This run uses the IHP SG13G2 PDK with a modified .lib file. The gates' delay, capacitance and power values were changed, so the results differ from those of the original IHP SG13G2. The other PDK files (.lef, .gds, wire RC) are unchanged.

`config.mk`:
```
export PLATFORM = ihp-sg13g2
export DESIGN_NAME = vend_arbiter_flat
export DESIGN_NICKNAME = d
export VERILOG_FILES = /design/src/rtl/vend_arbiter_pkg.sv /design/src/rtl/vend_arbiter_if.sv /design/src/rtl/vend_arbiter_rr_pick2.sv /design/src/rtl/vend_arbiter.sv /design/src/flat_wrapper.sv
export SDC_FILE = /design/constraint.sdc
export NUM_CORES = 1
export LEC_CHECK = 0
export BUFFER_PORTS_ARGS = -buffer_cell sg13g2_buf_2
export CORE_MARGIN = 35
export CORE_UTILIZATION = 29
export CTS_CLUSTER_SIZE = 6
export DETAILED_ROUTE_END_ITERATION = 10
export LIB_FILES = /design/modified/sg13g2_stdcell_typ_1p20V_25C.lib
export PLACE_DENSITY = 0.6
export SLEW_MARGIN = 0
export SYNTH_ARGS = -nofsm -noshare
export SYNTH_HDL_FRONTEND = slang
export SYNTH_SLANG_ARGS = --single-unit
```
`constraint.sdc`:
```
create_clock -name clk -period 0.9 [get_ports clk]
set_input_delay 0.225 -clock clk [delete_from_list [all_inputs] [get_ports clk]]
set_output_delay 0.225 -clock clk [all_outputs]
set_load 0.01 [all_outputs]
```
`src/rtl/vend_arbiter_pkg.sv`:
```
// Shared types and constants for the two-panel vending arbiter.
//   MONEY_W / DRINK_W / DOUT_W : coin, drink-code and dispense widths
//   panel_t                    : panel index (0 or 1)
//   arb_state_t                : arbiter session states
//   panel_onehot()             : panel index -> one-hot grant vector
package vend_pkg;

  localparam int MONEY_W = 6;
  localparam int DRINK_W = 3;
  localparam int DOUT_W  = 4;

  typedef logic panel_t;

  typedef enum logic [2:0] {
    ST_IDLE    = 3'd0,
    ST_SESSION = 3'd1,
    ST_CANCEL  = 3'd2,
    ST_DRAIN   = 3'd3,
    ST_RELEASE = 3'd4
  } arb_state_t;

  function automatic logic [1:0] panel_onehot(panel_t p);
    return p ? 2'b10 : 2'b01;
  endfunction

endpackage

```
`src/rtl/vend_arbiter_if.sv`:
```
// Signal bundle between the two customer panels, the arbiter and the
// vending core.
//   slave  : the arbiter's view (panel + core inputs in, grants/results out)
//   master : the environment's view (panels and core model)
//
// Session protocol: a panel holds req[i] high for as long as it wants the
// core. gnt is one-hot and marks the owner from the grant cycle until the
// session ends. The session ends with a single-cycle done[i] pulse to the
// owner; change_amt (and timed_out for that cycle) are valid while done is
// nonzero, and change_amt holds its value until the next done pulse.
// Dropping req[i] while owning the core aborts the session like a cancel.
interface vend_arbiter_if;
  import vend_pkg::*;

  logic [1:0]         req;
  logic [MONEY_W-1:0] money0;
  logic [MONEY_W-1:0] money1;
  logic [DRINK_W-1:0] choose0;
  logic [DRINK_W-1:0] choose1;
  logic               cancel0;
  logic               cancel1;
  logic [MONEY_W-1:0] core_money;
  logic [DRINK_W-1:0] core_choose;
  logic               core_cancel;
  logic [DOUT_W-1:0]  core_drink_out;
  logic [MONEY_W-1:0] core_change;
  logic [1:0]         gnt;
  logic               busy;
  logic [1:0]         done;
  logic [MONEY_W-1:0] change_amt;
  logic               timed_out;

  modport slave (
    input  req, money0, money1, choose0, choose1, cancel0, cancel1,
    input  core_drink_out, core_change,
    output core_money, core_choose, core_cancel,
    output gnt, busy, done, change_amt, timed_out
  );

  modport master (
    output req, money0, money1, choose0, choose1, cancel0, cancel1,
    output core_drink_out, core_change,
    input  core_money, core_choose, core_cancel,
    input  gnt, busy, done, change_amt, timed_out
  );

endinterface

```
`src/rtl/vend_arbiter_rr_pick2.sv`:
```
// Two-way round-robin picker (combinational).
//   req_i  : per-panel request
//   last_i : panel granted most recently
//   pick_o : one-hot winner, 0 when nobody requests
// A lone request always wins; on a tie the panel that was not served last wins.
module rr_pick2
  import vend_pkg::*;
(
  input  logic [1:0] req_i,
  input  panel_t     last_i,
  output logic [1:0] pick_o
);

  always_comb begin
    pick_o = 2'b00;
    case (req_i)
      2'b01:   pick_o = 2'b01;
      2'b10:   pick_o = 2'b10;
      2'b11:   pick_o = panel_onehot(~last_i);
      default: pick_o = 2'b00;
    endcase
  end

endmodule

```
`src/rtl/vend_arbiter.sv`:
```
// Shares one vending core between two front panels.
//   clk, rst_n   : clock, asynchronous active-low reset
//   bus (slave)  : panel requests/inputs, core interface, grant and results
//   dbg_state_o  : current session state
// Parameters: TIMEOUT_CYC (inactivity limit, >=2), DRAIN_CYC (change
// sampling window after session end, >=1).
module vend_arbiter
  import vend_pkg::*;
#(
  parameter int TIMEOUT_CYC = 1000,
  parameter int DRAIN_CYC   = 3
) (
  input  logic          clk,
  input  logic          rst_n,
  vend_arbiter_if.slave bus,
  output arb_state_t    dbg_state_o
);

  localparam int CNT_W = $clog2(TIMEOUT_CYC);
  localparam int DRN_W = $clog2(DRAIN_CYC + 1);
  localparam logic [CNT_W-1:0] IDLE_LAST  = CNT_W'(TIMEOUT_CYC - 1);
  localparam logic [CNT_W-1:0] IDLE_SAT   = {CNT_W{1'b1}};
  localparam logic [DRN_W-1:0] DRAIN_LAST = DRN_W'(DRAIN_CYC - 1);

  arb_state_t         state_q;
  logic [1:0]         gnt_q;
  panel_t             last_q;
  logic [CNT_W-1:0]   idle_q, idle_d;
  logic [DRN_W-1:0]   drain_q;
  logic               to_q;
  logic [MONEY_W-1:0] chg_q, chg_d;
  logic [1:0]         done_q;
  logic [MONEY_W-1:0] change_amt_q;
  logic               timed_out_q;

  logic [1:0]         pick;
  panel_t             owner;
  logic [MONEY_W-1:0] own_money;
  logic [DRINK_W-1:0] own_choose;
  logic               own_cancel, own_req, own_active;

  rr_pick2 u_pick (
    .req_i  (bus.req),
    .last_i (last_q),
    .pick_o (pick)
  );

  // gnt is one-hot while a session is open, so its upper bit is the owner.
  assign owner      = gnt_q[1];
  assign own_money  = owner ? bus.money1  : bus.money0;
  assign own_choose = owner ? bus.choose1 : bus.choose0;
  assign own_cancel = owner ? bus.cancel1 : bus.cancel0;
  assign own_req    = owner ? bus.req[1]  : bus.req[0];
  assign own_active = (own_money != '0) || (own_choose != '0);

  // Idle count including the current cycle; the timeout fires when it
  // reaches TIMEOUT_CYC-1.
  assign idle_d = own_active ? '0 :
                  (idle_q == IDLE_SAT) ? idle_q : idle_q + CNT_W'(1);

  // Only the first nonzero change sample of the drain window is kept.
  assign chg_d = (chg_q == '0) ? bus.core_change : chg_q;

  always_ff @(posedge clk or negedge rst_n) begin
    if (!rst_n) begin
      state_q      <= ST_IDLE;
      gnt_q        <= 2'b00;
      last_q       <= 1'b1;
      idle_q       <= '0;
      drain_q      <= '0;
      to_q         <= 1'b0;
      chg_q        <= '0;
      done_q       <= 2'b00;
      change_amt_q <= '0;
      timed_out_q  <= 1'b0;
    end else begin
      done_q      <= 2'b00;
      timed_out_q <= 1'b0;
      case (state_q)
        ST_IDLE: begin
          if (pick != 2'b00) begin
            gnt_q   <= pick;
            idle_q  <= '0;
            state_q <= ST_SESSION;
          end
        end
        ST_SESSION: begin
          idle_q <= idle_d;
          // A dispense beats a cancel/req-drop, which beats the timeout.
          if (bus.core_drink_out != '0) begin
            drain_q <= '0;
            chg_q   <= '0;
            state_q <= ST_DRAIN;
          end else if (own_cancel || !own_req) begin
            state_q <= ST_CANCEL;
          end else if (idle_d == IDLE_LAST) begin
            to_q    <= 1'b1;
            state_q <= ST_CANCEL;
          end
        end
        ST_CANCEL: begin
          drain_q <= '0;
          chg_q   <= '0;
          state_q <= ST_DRAIN;
        end
        ST_DRAIN: begin
          chg_q   <= chg_d;
          drain_q <= drain_q + DRN_W'(1);
          if (drain_q == DRAIN_LAST) begin
            done_q       <= gnt_q;
            change_amt_q <= chg_d;
            timed_out_q  <= to_q;
            state_q      <= ST_RELEASE;
          end
        end
        ST_RELEASE: begin
          last_q  <= owner;
          gnt_q   <= 2'b00;
          to_q    <= 1'b0;
          idle_q  <= '0;
          drain_q <= '0;
          chg_q   <= '0;
          state_q <= ST_IDLE;
        end
        default: state_q <= ST_IDLE;
      endcase
    end
  end

  assign bus.core_money  = (state_q == ST_SESSION) ? own_money  : '0;
  assign bus.core_choose = (state_q == ST_SESSION) ? own_choose : '0;
  assign bus.core_cancel = (state_q == ST_CANCEL);
  assign bus.gnt         = gnt_q;
  assign bus.busy        = (state_q != ST_IDLE);
  assign bus.done        = done_q;
  assign bus.change_amt  = change_amt_q;
  assign bus.timed_out   = timed_out_q;
  assign dbg_state_o     = state_q;

endmodule
```
`src/flat_wrapper.sv`:
```
// flat-port wrapper written by rule: the top's interface ports become plain ports
module vend_arbiter_flat import vend_pkg::*;
#(
  parameter int TIMEOUT_CYC = 1000,
  parameter int DRAIN_CYC   = 3
)
  (clk, rst_n, dbg_state_o, bus_req, bus_money0, bus_money1, bus_choose0, bus_choose1, bus_cancel0, bus_cancel1, bus_core_drink_out, bus_core_change, bus_core_money, bus_core_choose, bus_core_cancel, bus_gnt, bus_busy, bus_done, bus_change_amt, bus_timed_out);
  vend_arbiter_if bus_i ();
  input  logic clk;
  input  logic rst_n;
  output arb_state_t dbg_state_o;
  input wire logic [$bits(bus_i.req)-1:0] bus_req;
  input wire logic [$bits(bus_i.money0)-1:0] bus_money0;
  input wire logic [$bits(bus_i.money1)-1:0] bus_money1;
  input wire logic [$bits(bus_i.choose0)-1:0] bus_choose0;
  input wire logic [$bits(bus_i.choose1)-1:0] bus_choose1;
  input wire logic [$bits(bus_i.cancel0)-1:0] bus_cancel0;
  input wire logic [$bits(bus_i.cancel1)-1:0] bus_cancel1;
  input wire logic [$bits(bus_i.core_drink_out)-1:0] bus_core_drink_out;
  input wire logic [$bits(bus_i.core_change)-1:0] bus_core_change;
  output wire logic [$bits(bus_i.core_money)-1:0] bus_core_money;
  output wire logic [$bits(bus_i.core_choose)-1:0] bus_core_choose;
  output wire logic [$bits(bus_i.core_cancel)-1:0] bus_core_cancel;
  output wire logic [$bits(bus_i.gnt)-1:0] bus_gnt;
  output wire logic [$bits(bus_i.busy)-1:0] bus_busy;
  output wire logic [$bits(bus_i.done)-1:0] bus_done;
  output wire logic [$bits(bus_i.change_amt)-1:0] bus_change_amt;
  output wire logic [$bits(bus_i.timed_out)-1:0] bus_timed_out;
  assign bus_i.req = bus_req;
  assign bus_i.money0 = bus_money0;
  assign bus_i.money1 = bus_money1;
  assign bus_i.choose0 = bus_choose0;
  assign bus_i.choose1 = bus_choose1;
  assign bus_i.cancel0 = bus_cancel0;
  assign bus_i.cancel1 = bus_cancel1;
  assign bus_i.core_drink_out = bus_core_drink_out;
  assign bus_i.core_change = bus_core_change;
  assign bus_core_money = bus_i.core_money;
  assign bus_core_choose = bus_i.core_choose;
  assign bus_core_cancel = bus_i.core_cancel;
  assign bus_gnt = bus_i.gnt;
  assign bus_busy = bus_i.busy;
  assign bus_done = bus_i.done;
  assign bus_change_amt = bus_i.change_amt;
  assign bus_timed_out = bus_i.timed_out;
  vend_arbiter #(.TIMEOUT_CYC(TIMEOUT_CYC), .DRAIN_CYC(DRAIN_CYC)) u_core (.clk(clk), .rst_n(rst_n), .bus(bus_i), .dbg_state_o(dbg_state_o));
endmodule
```
`ihp-sg13g2_excerpts/config.mk`:
```
# Some lines of ihp-sg13g2/config.mk
# The design's config.mk overrides what is set with ?=.
export DONT_USE_CELLS += \
sg13g2_lgcp_1 \
sg13g2_sighold \
sg13g2_slgcp_1 \
sg13g2_dfrbp_2
export IO_PLACER_V ?= Metal2
export IO_PLACER_H ?= Metal3
export CORE_MARGIN ?= 17.5
export PLACE_DENSITY ?= 0.65
export MIN_ROUTING_LAYER    ?= Metal2
export MAX_ROUTING_LAYER    ?= Metal5
```
`ihp-sg13g2_excerpts/tech.lef`:
```
# Some lines of ihp-sg13g2/lef/sg13g2_tech.lef
LAYER Metal1
  TYPE ROUTING ;
  DIRECTION HORIZONTAL ;
  PITCH 0.42 ;
  WIDTH 0.16 ;
END Metal1
LAYER Metal2
  TYPE ROUTING ;
  DIRECTION VERTICAL ;
  PITCH 0.48 ;
  WIDTH 0.20 ;
END Metal2
LAYER Metal3
  TYPE ROUTING ;
  DIRECTION HORIZONTAL ;
  PITCH 0.42 ;
  WIDTH 0.20 ;
END Metal3
LAYER Metal4
  TYPE ROUTING ;
  DIRECTION VERTICAL ;
  PITCH 0.48 ;
  WIDTH 0.20 ;
END Metal4
LAYER Metal5
  TYPE ROUTING ;
  DIRECTION HORIZONTAL ;
  PITCH 0.42 ;
  WIDTH 0.20 ;
END Metal5
# Some lines of ihp-sg13g2/lef/sg13g2_stdcell.lef
SITE CoreSite
  CLASS CORE ;
  SIZE 0.48 BY 3.78 ;
END CoreSite
```
`ihp-sg13g2_excerpts/setRC.tcl`:
```
# Some lines of ihp-sg13g2/setRC.tcl
# kohm/um and pF/um, for estimates until the routed wires are extracted.
set_layer_rc -layer Metal2 -resistance 2.53519E-03 -capacitance 1.69121E-04
set_layer_rc -layer Metal3 -resistance 1.54329E-03 -capacitance 1.82832E-04
set_layer_rc -layer Metal4 -resistance 6.31424E-04 -capacitance 1.66454E-04
set_layer_rc -layer Metal5 -resistance 6.84051E-04 -capacitance 8.57431E-05
set_wire_rc -signal -resistance 2.07259E-03 -capacitance 1.73072E-04
set_wire_rc -clock -resistance 2.48603E-03 -capacitance 1.44812E-04
```
`ihp-sg13g2_excerpts/modified/cells.lib`:
```
/* modified .lib (not the original values) */
/* Excerpt of the modified library that the flow read. Cells: for some kinds of gate, the type with
   the most total area after synthesis. Some cells of the worst setup path after layout are
   included. Delay tables are given for some arcs of that path, cut to the rows and columns near its
   slews and loads. Of an arc's conditions, only those that set its delay on the path are kept. The
   other tables are samples, cut to their first index points. Other cells, attributes and tables are
   omitted. */
/* /design/modified/sg13g2_stdcell_typ_1p20V_25C.lib (modified) */
library (sg13g2_stdcell_typ_1p20V_25C) {
  delay_model : table_lookup;
  capacitive_load_unit (1,pf);
  leakage_power_unit : "1pW";
  time_unit : "1ns";
  voltage_unit : "1V";
  nom_voltage : 1.2;
  power_lut_template (POWER_7x7ds1) {
    variable_1 : input_transition_time;
    variable_2 : total_output_net_capacitance;
  }
  lu_table_template (TIMING_DELAY_7x7ds1) {
    variable_1 : input_net_transition;
    variable_2 : total_output_net_capacitance;
  }
  power_lut_template (passive_POWER_7x1ds1) {
    variable_1 : input_transition_time;
  }
  cell (sg13g2_a21oi_1) {
    area : 9.072;
    cell_leakage_power : 243.836;
    pin (Y) {
      direction : "output";
      function : "!((A1*A2)+B1)";
      max_capacitance : 0.3;
      internal_power () {
        related_pin : "B1";
        rise_power (POWER_7x7ds1) {
          index_1 ("0.0186, 0.0966, 0.174");
          index_2 ("0.001, 0.0234, 0.039");
          values ( \
            "0.00132287, 0.00158681, 0.00156246", \
            "0.0012878, 0.00144001, 0.00146834", \
            "0.00137864, 0.00139485, 0.00142995" \
          );
        }
      }
    }
    pin (A1) {
      direction : "input";
      capacitance : 0.00331531;
    }
    pin (A2) {
      direction : "input";
      capacitance : 0.00335444;
    }
    pin (B1) {
      direction : "input";
      capacitance : 0.00316612;
    }
  }
  cell (sg13g2_a21oi_2) {
    area : 14.5152;
    pin (Y) {
      direction : "output";
      function : "!((A1*A2)+B1)";
      max_capacitance : 0.6;
      timing () {
        related_pin : "A1";
        timing_sense : negative_unate;
        timing_type : combinational;
        cell_fall (TIMING_DELAY_7x7ds1) {
          index_1 ("0.0186, 0.0966, 0.174");
          index_2 ("0.001, 0.0468");
          values ( \
            "0.0404258, 0.149664", \
            "0.0713708, 0.196739", \
            "0.0903451, 0.237988" \
          );
        }
      }
    }
    pin (A1) {
      direction : "input";
      capacitance : 0.00639434;
    }
    pin (A2) {
      direction : "input";
      capacitance : 0.00668831;
    }
    pin (B1) {
      direction : "input";
      capacitance : 0.00620412;
    }
  }
  cell (sg13g2_a221oi_1) {
    area : 14.5152;
    pin (Y) {
      direction : "output";
      function : "!((A1*A2)+(B1*B2)+C1)";
      max_capacitance : 0.3;
      timing () {
        related_pin : "B1";
        timing_sense : negative_unate;
        timing_type : combinational;
        when : "(A1 * !A2 * B2 * !C1)";
        cell_rise (TIMING_DELAY_7x7ds1) {
          index_1 ("0.0186, 0.0966");
          index_2 ("0.001, 0.0234");
          values ( \
            "0.106888, 0.33178", \
            "0.136758, 0.365064" \
          );
        }
      }
    }
    pin (A1) {
      direction : "input";
      capacitance : 0.00326321;
    }
    pin (A2) {
      direction : "input";
      capacitance : 0.00330272;
    }
    pin (B1) {
      direction : "input";
      capacitance : 0.00321698;
    }
    pin (B2) {
      direction : "input";
      capacitance : 0.00332265;
    }
    pin (C1) {
      direction : "input";
      capacitance : 0.00314149;
    }
  }
  cell (sg13g2_and2_1) {
    area : 9.072;
    cell_leakage_power : 222.928;
    pin (X) {
      direction : "output";
      function : "(A*B)";
      max_capacitance : 0.3;
      timing () {
        related_pin : "A";
        timing_sense : positive_unate;
        timing_type : combinational;
        cell_rise (TIMING_DELAY_7x7ds1) {
          index_1 ("0.0186, 0.0966");
          index_2 ("0.001, 0.0234");
          values ( \
            "0.0769051, 0.156695", \
            "0.114245, 0.195164" \
          );
        }
      }
    }
    pin (A) {
      direction : "input";
      capacitance : 0.00340703;
    }
    pin (B) {
      direction : "input";
      capacitance : 0.0033984;
    }
  }
  cell (sg13g2_buf_4) {
    area : 14.5152;
    pin (X) {
      direction : "output";
      function : "A";
      max_capacitance : 1.2;
      timing () {
        related_pin : "A";
        timing_sense : positive_unate;
        timing_type : combinational;
        cell_rise (TIMING_DELAY_7x7ds1) {
          index_1 ("0.0966, 0.174");
          index_2 ("0.001, 0.0936, 0.156");
          values ( \
            "0.0709141, 0.119293, 0.146883", \
            "0.0895035, 0.13944, 0.166924" \
          );
        }
      }
    }
    pin (A) {
      direction : "input";
      capacitance : 0.00407237;
    }
  }
  cell (sg13g2_buf_8) {
    area : 23.5872;
    cell_leakage_power : 1600.11;
    pin (X) {
      direction : "output";
      function : "A";
      max_capacitance : 2.4;
      timing () {
        related_pin : "A";
        timing_sense : positive_unate;
        timing_type : combinational;
        cell_rise (TIMING_DELAY_7x7ds1) {
          index_1 ("0.0186, 0.0966, 0.174");
          index_2 ("0.001, 0.1872, 0.312");
          values ( \
            "0.0351984, 0.0810879, 0.108724", \
            "0.0590175, 0.105648, 0.13319", \
            "0.0745139, 0.122381, 0.149864" \
          );
        }
      }
    }
    pin (A) {
      direction : "input";
      capacitance : 0.00942236;
    }
  }
  cell (sg13g2_dfrbpq_1) {
    area : 48.9888;
    cell_leakage_power : 643.25;
    pin (Q) {
      direction : "output";
      function : "IQ";
      max_capacitance : 0.3;
      timing () {
        related_pin : "CLK";
        timing_sense : non_unate;
        timing_type : rising_edge;
        cell_rise (TIMING_DELAY_7x7ds1) {
          index_1 ("0.0186, 0.0966, 0.174");
          index_2 ("0.001, 0.0234, 0.039");
          values ( \
            "0.104729, 0.148443, 0.177464", \
            "0.129902, 0.174, 0.2031", \
            "0.1471, 0.191118, 0.22021" \
          );
        }
      }
    }
    pin (CLK) {
      direction : "input";
      capacitance : 0.00332362;
      internal_power () {
        rise_power (passive_POWER_7x1ds1) {
          index_1 ("0.0186, 0.0966, 0.174");
          values ( \
            "0.0082851, 0.00799537, 0.00801517" \
          );
        }
      }
    }
    pin (D) {
      direction : "input";
      capacitance : 0.00170354;
    }
    pin (RESET_B) {
      direction : "input";
      capacitance : 0.00610399;
    }
    ff (IQ,IQN) {
      clear : "RESET_B'";
      clocked_on : "CLK";
      next_state : "D";
    }
  }
  cell (sg13g2_inv_1) {
    area : 5.4432;
    cell_leakage_power : 83.1642;
    pin (Y) {
      direction : "output";
      function : "!(A)";
      max_capacitance : 0.3;
      timing () {
        related_pin : "A";
        timing_sense : negative_unate;
        timing_type : combinational;
        cell_rise (TIMING_DELAY_7x7ds1) {
          index_1 ("0.0186, 0.0966, 0.174");
          index_2 ("0.001, 0.0234, 0.039");
          values ( \
            "0.0156292, 0.0645216, 0.0973841", \
            "0.0302734, 0.096808, 0.13098", \
            "0.0375891, 0.122383, 0.16054" \
          );
        }
      }
    }
    pin (A) {
      direction : "input";
      capacitance : 0.0026954;
    }
  }
  cell (sg13g2_mux2_1) {
    area : 18.144;
    cell_leakage_power : 305.46;
    pin (X) {
      direction : "output";
      function : "(!S*A0)+(S*A1)";
      max_capacitance : 0.3;
      timing () {
        related_pin : "A0";
        timing_sense : positive_unate;
        timing_type : combinational;
        cell_rise (TIMING_DELAY_7x7ds1) {
          index_1 ("0.0186, 0.0966");
          index_2 ("0.001, 0.0234");
          values ( \
            "0.0567666, 0.107509", \
            "0.0822841, 0.133266" \
          );
        }
      }
    }
    pin (A0) {
      direction : "input";
      capacitance : 0.00291958;
    }
    pin (A1) {
      direction : "input";
      capacitance : 0.00302884;
    }
    pin (S) {
      direction : "input";
      capacitance : 0.00530283;
    }
  }
  cell (sg13g2_nand2_1) {
    area : 7.2576;
    cell_leakage_power : 206.364;
    pin (Y) {
      direction : "output";
      function : "!(A*B)";
      max_capacitance : 0.3;
      timing () {
        related_pin : "A";
        timing_sense : negative_unate;
        timing_type : combinational;
        cell_rise (TIMING_DELAY_7x7ds1) {
          index_1 ("0.0186, 0.0966, 0.174");
          index_2 ("0.001, 0.0234");
          values ( \
            "0.0161298, 0.0616708", \
            "0.031031, 0.0919542", \
            "0.0384673, 0.115949" \
          );
        }
      }
    }
    pin (A) {
      direction : "input";
      capacitance : 0.00395372;
    }
    pin (B) {
      direction : "input";
      capacitance : 0.00408002;
    }
  }
  cell (sg13g2_nor2_1) {
    area : 7.2576;
    cell_leakage_power : 131.019;
    pin (Y) {
      direction : "output";
      function : "!(A+B)";
      max_capacitance : 0.3;
      timing () {
        related_pin : "A";
        timing_sense : negative_unate;
        timing_type : combinational;
        cell_rise (TIMING_DELAY_7x7ds1) {
          index_1 ("0.0186, 0.0966, 0.174");
          index_2 ("0.001, 0.0234, 0.039");
          values ( \
            "0.0352362, 0.14525, 0.220665", \
            "0.0551129, 0.171394, 0.247062", \
            "0.0659131, 0.194205, 0.270838" \
          );
        }
      }
      internal_power () {
        related_pin : "B";
        rise_power (POWER_7x7ds1) {
          index_1 ("0.0186, 0.0966");
          index_2 ("0.001, 0.0234");
          values ( \
            "0.00122381, 0.00145271", \
            "0.0011781, 0.00131394" \
          );
        }
      }
    }
    pin (A) {
      direction : "input";
      capacitance : 0.00307109;
    }
    pin (B) {
      direction : "input";
      capacitance : 0.00294825;
    }
  }
  cell (sg13g2_o21ai_1) {
    area : 9.072;
    cell_leakage_power : 316.6;
    pin (Y) {
      direction : "output";
      function : "!((A1+A2)*B1)";
      max_capacitance : 0.3;
      timing () {
        related_pin : "A1";
        timing_sense : negative_unate;
        timing_type : combinational;
        cell_rise (TIMING_DELAY_7x7ds1) {
          index_1 ("0.0186, 0.0966, 0.174");
          index_2 ("0.001, 0.0234, 0.039");
          values ( \
            "0.0795414, 0.266116, 0.393871", \
            "0.113464, 0.304678, 0.43277", \
            "0.135522, 0.33768, 0.466241" \
          );
        }
      }
    }
    pin (A1) {
      direction : "input";
      capacitance : 0.00438302;
    }
    pin (A2) {
      direction : "input";
      capacitance : 0.00434278;
    }
    pin (B1) {
      direction : "input";
      capacitance : 0.00417252;
    }
  }
  cell (sg13g2_or4_1) {
    area : 14.5152;
    cell_leakage_power : 330.13;
    pin (X) {
      direction : "output";
      function : "(A+B+C+D)";
      max_capacitance : 0.3;
      timing () {
        related_pin : "A";
        timing_sense : positive_unate;
        timing_type : combinational;
        cell_fall (TIMING_DELAY_7x7ds1) {
          index_1 ("0.0186, 0.0966");
          index_2 ("0.001, 0.0234, 0.039");
          values ( \
            "0.193778, 0.284224, 0.326929", \
            "0.22101, 0.311434, 0.354888" \
          );
        }
      }
    }
    pin (A) {
      direction : "input";
      capacitance : 0.00295015;
    }
    pin (B) {
      direction : "input";
      capacitance : 0.00284675;
    }
    pin (C) {
      direction : "input";
      capacitance : 0.0028094;
    }
    pin (D) {
      direction : "input";
      capacitance : 0.00271581;
    }
  }
}
```
(results with the modified .lib)
Word-level counts from Yosys, hierarchy flattened
Cells that the tools add are included.
- word-level logic and storage cells: 83
- input bits: 34
- register bits: 34
- mux-type cells: 33
- reductions and logical operators: 21
- $add $sub $neg: 2
- equal/unequal tests: 17
- operators with widths (cell ; count):
    two-way mux 10 bit ; 3
    case mux 10 bit (3 select lines) ; 1
    two-way mux 6 bit ; 4
    two-way mux 3 bit ; 7
    == test 10 bit (second input constant) ; 2
    case mux 6 bit (3 select lines) ; 1
    case mux 2 bit (3 select lines) ; 2
    case mux 3 bit (4 select lines) ; 1
    nonzero test 3 bit ; 4
    adder 10 x 1 -> 10 bit (second input constant) ; 1
    two-way mux 2 bit ; 5
    != test 2 x 1 -> 1 bit (second input constant) ; 4
    AND reduction 2 bit ; 4
    two-way mux 1 bit ; 7
    == test 2 bit (second input constant) ; 3
    == test 3 x 2 -> 1 bit (second input constant) ; 2
    zero test 6 bit ; 1
    nonzero test 2 bit ; 3
    nonzero test 6 bit ; 1
    != test 2 bit (second input constant) ; 2
    != test 4 x 1 -> 1 bit (second input constant) ; 1
    case mux 2 bit (2 select lines) ; 1
    AND reduction 4 bit ; 1
    nonzero test 4 bit ; 1
    10 further kinds ; 11

Logic depth before layout (Yosys ltp)
- depth in word-level cells: 9
- depth in mapped cells: 8
- mapped depth without buffers: 5

Modules after synthesis
From an unflattened synthesis, not the netlist that was laid out.
- cells, all modules: 244
- area total of the unflattened synthesis: 3537.5 um2
- by module, submodules not included (module ; cells each ; seq. area each (um2) ; times used ; area each (um2)):
    vend_arbiter ; 240 ; 1665.6 ; 1 ; 3504.9
    rr_pick2 ; 4 ; 0.0 ; 1 ; 32.7

Least setup slack after synthesis
Ideal clock, no wire load.
- path type: input -> register
- from: input port bus_money1[1]
- to: register u_core.idle_q[2]
- required time: 812 ps
- setup time: 88 ps
- stages on the path: 6
- data arrival time: 881 ps
- path slack: -69 ps
- path through: nor4_1 -> nand3_1 -> a221oi_1 -> buf_4 -> a21oi_2 -> o21ai_1
- word-level cells in the longest chain between the ends: 5
- RTL lines (element ; line ; text):
    start: declaration ; flat_wrapper.sv:14 ; input wire logic [$bits(bus_i.money1)-1:0] bus_money1;
    two-way mux 6 bit ; vend_arbiter.sv:50 ; assign own_money = owner ? bus.money1 : bus.money0;
    nonzero test 6 bit ; vend_arbiter.sv:54 ; assign own_active = (own_money != '0) || (own_choose != '0);
    logical OR 1 bit ; vend_arbiter.sv:54 ;
    two-way mux 10 bit ; vend_arbiter.sv:58 ; assign idle_d = own_active ? '0 :
    case mux 10 bit (3 select lines) ; vend_arbiter.sv:79 ; case (state_q)
    end signal: assignment ; vend_arbiter.sv:88 ; idle_q <= idle_d;
    end: declaration ; vend_arbiter.sv:28 ; logic [CNT_W-1:0] idle_q, idle_d;
Every way passes these cells.
A chain may end at the register's enable or synchronous reset.

Worst setup path in the final report
- from: input port bus_money0[5]
- to: register u_core.idle_q[4]
- word-level cells in the longest chain between the ends: 5
- RTL lines (element ; line ; text):
    start: declaration ; flat_wrapper.sv:13 ; input wire logic [$bits(bus_i.money0)-1:0] bus_money0;
    two-way mux 6 bit ; vend_arbiter.sv:50 ;
    nonzero test 6 bit ; vend_arbiter.sv:54 ;
    logical OR 1 bit ; vend_arbiter.sv:54 ;
    two-way mux 10 bit ; vend_arbiter.sv:58 ;
    case mux 10 bit (3 select lines) ; vend_arbiter.sv:79 ;
Every way passes these cells.

Use of the excerpt's cells after synthesis
- cells by type (library cell ; count ; area of all instances (um2)):
    dfrbpq_1 ; 34 ; 1665.6
    a21oi_1 ; 34 ; 308.4
    nor2_1 ; 31 ; 225.0
    o21ai_1 ; 22 ; 199.6
    nand2_1 ; 19 ; 137.9
    a21oi_2 ; 6 ; 87.1
    inv_1 ; 16 ; 87.1
    and2_1 ; 8 ; 72.6
    buf_8 ; 2 ; 47.2
    a221oi_1 ; 2 ; 29.0
    buf_4 ; 2 ; 29.0
    or4_1 ; 2 ; 29.0
    mux2_1 ; 1 ; 18.1
    types not in the excerpt (18) ; 59 ; 625.8
    total ; 238 ; 3561.5

Cell delays on the worst setup path of the routed design
Extracted parasitics: loads include the wires, and delays are computed at the effective capacitance, not at the whole load.
- path type: input -> register
- input arrival: 0.2250 ns
- arcs (library cell ; arc ; transitions ; input wire delay (ns) ; slew at the input (ns) ; fanout ; load capacitance (pF) ; arc delay (ns) ; arrival at the output (ns)):
    buf_2 ; A to X ; fall to fall ; 0.0001 ; 0.0001 ; 2 ; 0.0100 ; 0.0406 ; 0.2657
    or4_1 ; A to X ; fall to fall ; 0.0001 ; 0.0172 ; 2 ; 0.0088 ; 0.2249 ; 0.4907
    a221oi_1 ; B1 to Y ; fall to rise ; 0.0001 ; 0.0612 ; 1 ; 0.0050 ; 0.1636 ; 0.6544
    buf_4 ; A to X ; rise to rise ; 0.0000 ; 0.1485 ; 4 ; 0.0413 ; 0.1046 ; 0.7590
    buf_8 ; A to X ; rise to rise ; 0.0005 ; 0.0377 ; 5 ; 0.0344 ; 0.0491 ; 0.8086
    a21oi_2 ; A1 to Y ; rise to fall ; 0.0006 ; 0.0191 ; 1 ; 0.0050 ; 0.0502 ; 0.8594
    o21ai_1 ; A1 to Y ; fall to rise ; 0.0000 ; 0.0436 ; 1 ; 0.0034 ; 0.1107 ; 0.9701
- data arrival time: 0.9702 ns
- required time: 0.9473 ns
- path slack: -0.0229 ns

(results with the modified .lib)
==> results by stage <==
Timing:
- The final sum of negative setup slack is -0.0708 ns.
- The worst pin sits at a relative slew slack of 94.1%.
- The tightest hold path in the finished design has a slack of 0.214 ns.
- The part of the cycle the worst path needs is 103%.
- Setup slack on the critical path of the routed design comes to -0.0229 ns.
- The number of pins exceeding their max-slew limit in the final report is 0.
- Setup violations remaining at the end of the flow were counted as 5.
- The final-report hold violation count is 0.
- The minimum clock period after layout is 0.923 ns.
- The max-fanout violation count came to 0.
- Based on the critical path, the design can be clocked at up to 1080 MHz.
- Setup repair after global routing could not meet its margin everywhere.
- At the pin with the least slew margin, the transition time is 0.148 ns.
- The clock skew is 0.00366 ns.

Worst setup path:
- The count of cells along the worst register-to-register path is 8.
- Walking the worst path, the cells encountered are buf_2 > or4_1 > a221oi_1 > buf_4 > buf_8 > a21oi_2 > o21ai_1.
- The critical path runs through a total of 7 cells.
- STA classifies the critical path startpoint as a primary input.
- Together, buffers and inverters on the worst path number 3.
- The worst setup path is of the in -> reg kind.
- The required arrival time at the worst endpoint is 0.95 ns.
- The reg-to-reg startpoint is u_core.bus.gnt[1]$_DFFE_PN0P_.
- The maximum fanout encountered on the critical timing path is 5.
- The nature of the critical path endpoint is a flip-flop.
- The destination of the worst register-to-register timing path is u_core.idle_q[4]$_DFFE_PN0P_.
- Data arrives at the worst endpoint at 0.97 ns.
- The cell family contributing the most delay on the critical path is compound AO/OA/AOI/OAI gates.
- The register-to-register setup slack is 0 ns.
- On the critical path, the stage with the largest delay is an instance of sg13g2_or4_1.
- The delay contributed by the slowest stage of the critical path is 0.22 ns.

Final layout:
- After routing the design area is 0.00502 mm².
- The number of fill cells in the layout is 753.
- The post-route non-filler standard cell count is 376.
- Measured on the finished design, the core utilization comes to 43.0%.
- The layout-stage area growth over the synthesis result is 40.9%.
- The number of diodes added for antenna fixing is 0.
- Of the cells placed in the final design, the portion with a size suffix greater than 1 is 34.0%.
- For this run, the post-layout net count is 406.

Route:
- In this run the remaining antenna-violating nets after routing total 0.
- The number of detailed-route iterations in the first pass is 4.
- After detailed routing, the average wire length per cell comes to 24.3 µm.
- The wire length on Metal4 is 95 µm.
- The number of DRC markers in iteration 0 is 100.
- The detailed-route via count is 2013.
- Using the TritonRoute via totals, the vias-per-cell ratio works out to 5.35.
- The wire length on Metal2 is 5420 µm.
- The post-route DRC violation count is 0.
- Wire segments on Metal3 add up to 3630 µm in the final route.
- The total wire length after detailed routing is 9150 µm.

Clocking:
- The cell sitting at the root of the clock tree is a sg13g2_buf_4.
- In this run, post-CTS hold repair placed 0 buffers.
- The number of CTS-inserted buffers is 9.
- The clock latency reported for the late side of the worst-skew pair is 0.14 ns.
- The H-tree was split into 3 levels.
- After clock tree synthesis, the clock-pin slew on the worst setup and hold paths is 0.03 ns.
- The clock passes through at most 2 buffers.
- TritonCTS built the clock tree.
- The tree built by TritonCTS fans out to 34 sinks.

Logic synthesis:
- The sequential-to-total area share from yosys stat is 46.8%.
- Counting every instance in the synthesized netlist gives 238.
- The net count after synthesis is 272.
- Ranked by instance count, the synthesized netlist is headed by 34 x sg13g2_a21oi_1, 34 x sg13g2_dfrbpq_1, 31 x sg13g2_nor2_1, 22 x sg13g2_o21ai_1, 19 x sg13g2_nand2_1.
- Summing every instance area after synthesis gives 0.00356 mm².
- The Yosys warning count is 1.
- After synthesis, the mean cell area works out to 15.0 µm².
- Synthesis instantiated 31 different standard cells from the library.
- Ranked by total cell area, the synthesized netlist is headed by sg13g2_dfrbpq_1 47%, sg13g2_a21oi_1 8.7%, sg13g2_nor2_1 6.3%, sg13g2_o21ai_1 5.6%, sg13g2_nand2_1 3.9%.
- The synthesized design devotes to its leading area cell type 46.8% of total area.
- The main flop type after synthesis is sg13g2_dfrbpq_1.
- In this run, synthesis produced a sequential element count of 34.
- The largest total area in the synthesized netlist belongs to sg13g2_dfrbpq_1.

Global routing:
- Entering global routing, the biggest net connects 9 pins.
- The initial antenna violation count was 0.
- The global-route wire length before repair is 13900 µm.
- After global routing the overflow that remains totals 0.
- The via count of the first global-routing pass is 2104.
- The global router's overall resource usage is 3.76%.

Status:
- The checks that failed: setup timing.
- The flow ran to the end, but the final reports show violations.

Place:
- The post-place instance area is 0.00447 mm².
- The routability-driven placement congestion ratio is 0.516.
- After detailed placement, the design holds a cell count of 346.
- After legalization and detailed placement, the total HPWL measured 7320 µm.
- The port buffer count is 58.
- The post-placement worst setup slack is -0.247 ns.

Floorplan:
- The initialized floorplan defines 28 standard-cell rows.
- The die is 181 µm wide.
- The die area is 0.0327 mm².
- The initial cell density of the core is 30.5%.
- The area of the core is 0.0117 mm².
- The number of tap cells inserted is 0.
- The floorplan step set the die height to 181 µm.
- 59 I/O pins were placed.

Pwr:
- The worst-case IR drop observed on VDD is 10300 µV.
- The total chip power is 4.66 mW.
- The static leakage is 1110 nW.
- For this design the ratio of total power to cell area is 929 mW/mm².

Flow run:
- The max-capacitance violation count is 0.

Min path:
- The worst hold path begins at u_core.to_q$_DFFE_PN0P_.
- In this run the worst hold path is classified as reg -> reg.
- The hold path endpoint is u_core.bus.timed_out$_DFF_PN0_.
- The number of cells on the worst hold path is 1.
==> flip-flops by register name, indices dropped and copies added (netlist names), 2 cells and up <==
register / count
u_core.idle_q: 10
u_core.bus.change_amt: 6
u_core.chg_q: 6
u_core.dbg_state_o: 3
u_core.bus.done: 2
u_core.bus.gnt: 2
u_core.drain_q: 2
==> per-layer routing <==
metal | up-vias | part of all wire (%) | GRT usage (%)
Metal4 | 0 | 1.0 | 0
Metal3 | 24 | 40 | 5.55
Metal1 | 1117 | - | -
Metal2 | 872 | 59 | 9.96
Metal5 | - | 0 | 0
==> how the worst max path moves through the flow <==
stage                         startpoint                      endpoint  slack (ns)
after floorplan            bus_money0[4]  u_core.idle_q[2]$_DFFE_PN0P_       -0.05
after global placement     bus_money1[1]  u_core.idle_q[9]$_DFFE_PN0P_       -0.22
after detailed placement   bus_money1[1]  u_core.idle_q[9]$_DFFE_PN0P_       -0.25
after CTS                 bus_choose1[0]  u_core.idle_q[5]$_DFFE_PN0P_       -0.02
after global routing      bus_choose1[0]  u_core.idle_q[2]$_DFFE_PN0P_       -0.08
final                      bus_money0[5]  u_core.idle_q[4]$_DFFE_PN0P_       -0.02
==> cell usage in the layout (no fill, tap or decap), drive strengths merged, types with 3 or more instances in the layout <==
master,count
nand4,3
and2,8
dfrbpq,34
a22oi,5
a21oi,40
a21o,3
nor4,3
nor2b,13
nor3,5
nor2,31
nand2b,8
inv,16
and4,3
o21ai,22
nand2,19
buf,148
nand3,5
==> layout make-up <==
class | count | area (µm²) | share of cell area [%]
clock buffers | 15 | 185 | 3.69
inverters | 16 | 87.1 | 1.74
multi-input cells | 178 | 1790 | 35.8
flip-flops and latches | 34 | 1670 | 33.3
repair buffers | 133 | 1280 | 25.6
==> report_power, final <==
group | internal, mW | switching [mW] | total, mW
Sequential | 1.94 | 0.169 | 2.10
Combinational | 0.637 | 1.20 | 1.84
Clock | 0.302 | 0.415 | 0.718
Total | 2.88 | 1.79 | 4.66
==> cell families (layout without fill, tap and decap cells) <==
logic type | count (synthesis) | in the layout | share of synthesized area [%]
AND/OR/NAND/NOR | 105 | 105 | 26.7
AO/OA/AOI/OAI | 72 | 72 | 20.1
buffers and inverters | 26 | 164 | 5.86
multiplexers | 1 | 1 | 0.509
flip-flops | 34 | 34 | 46.8
==> worst register-to-register path, delay by kind of cell, from the launching register on <==
family | cells | stage delay, ns
compound gates | 3 | 0.34
flops | 1 | 0.13
simple gates | 2 | 0.12
buf+inv | 3 | 0.21
==> what timing repair did <==
| item | 4_1_cts | 5_1_grt |
|---|---|---|
| pin swaps | 10 | 10 |
| setup buffers | 8 | 10 |
| endpoints found under the setup margin | 16 | 27 |
| resized for setup | 10 | 30 |
(Power assumes the default switching activity.)
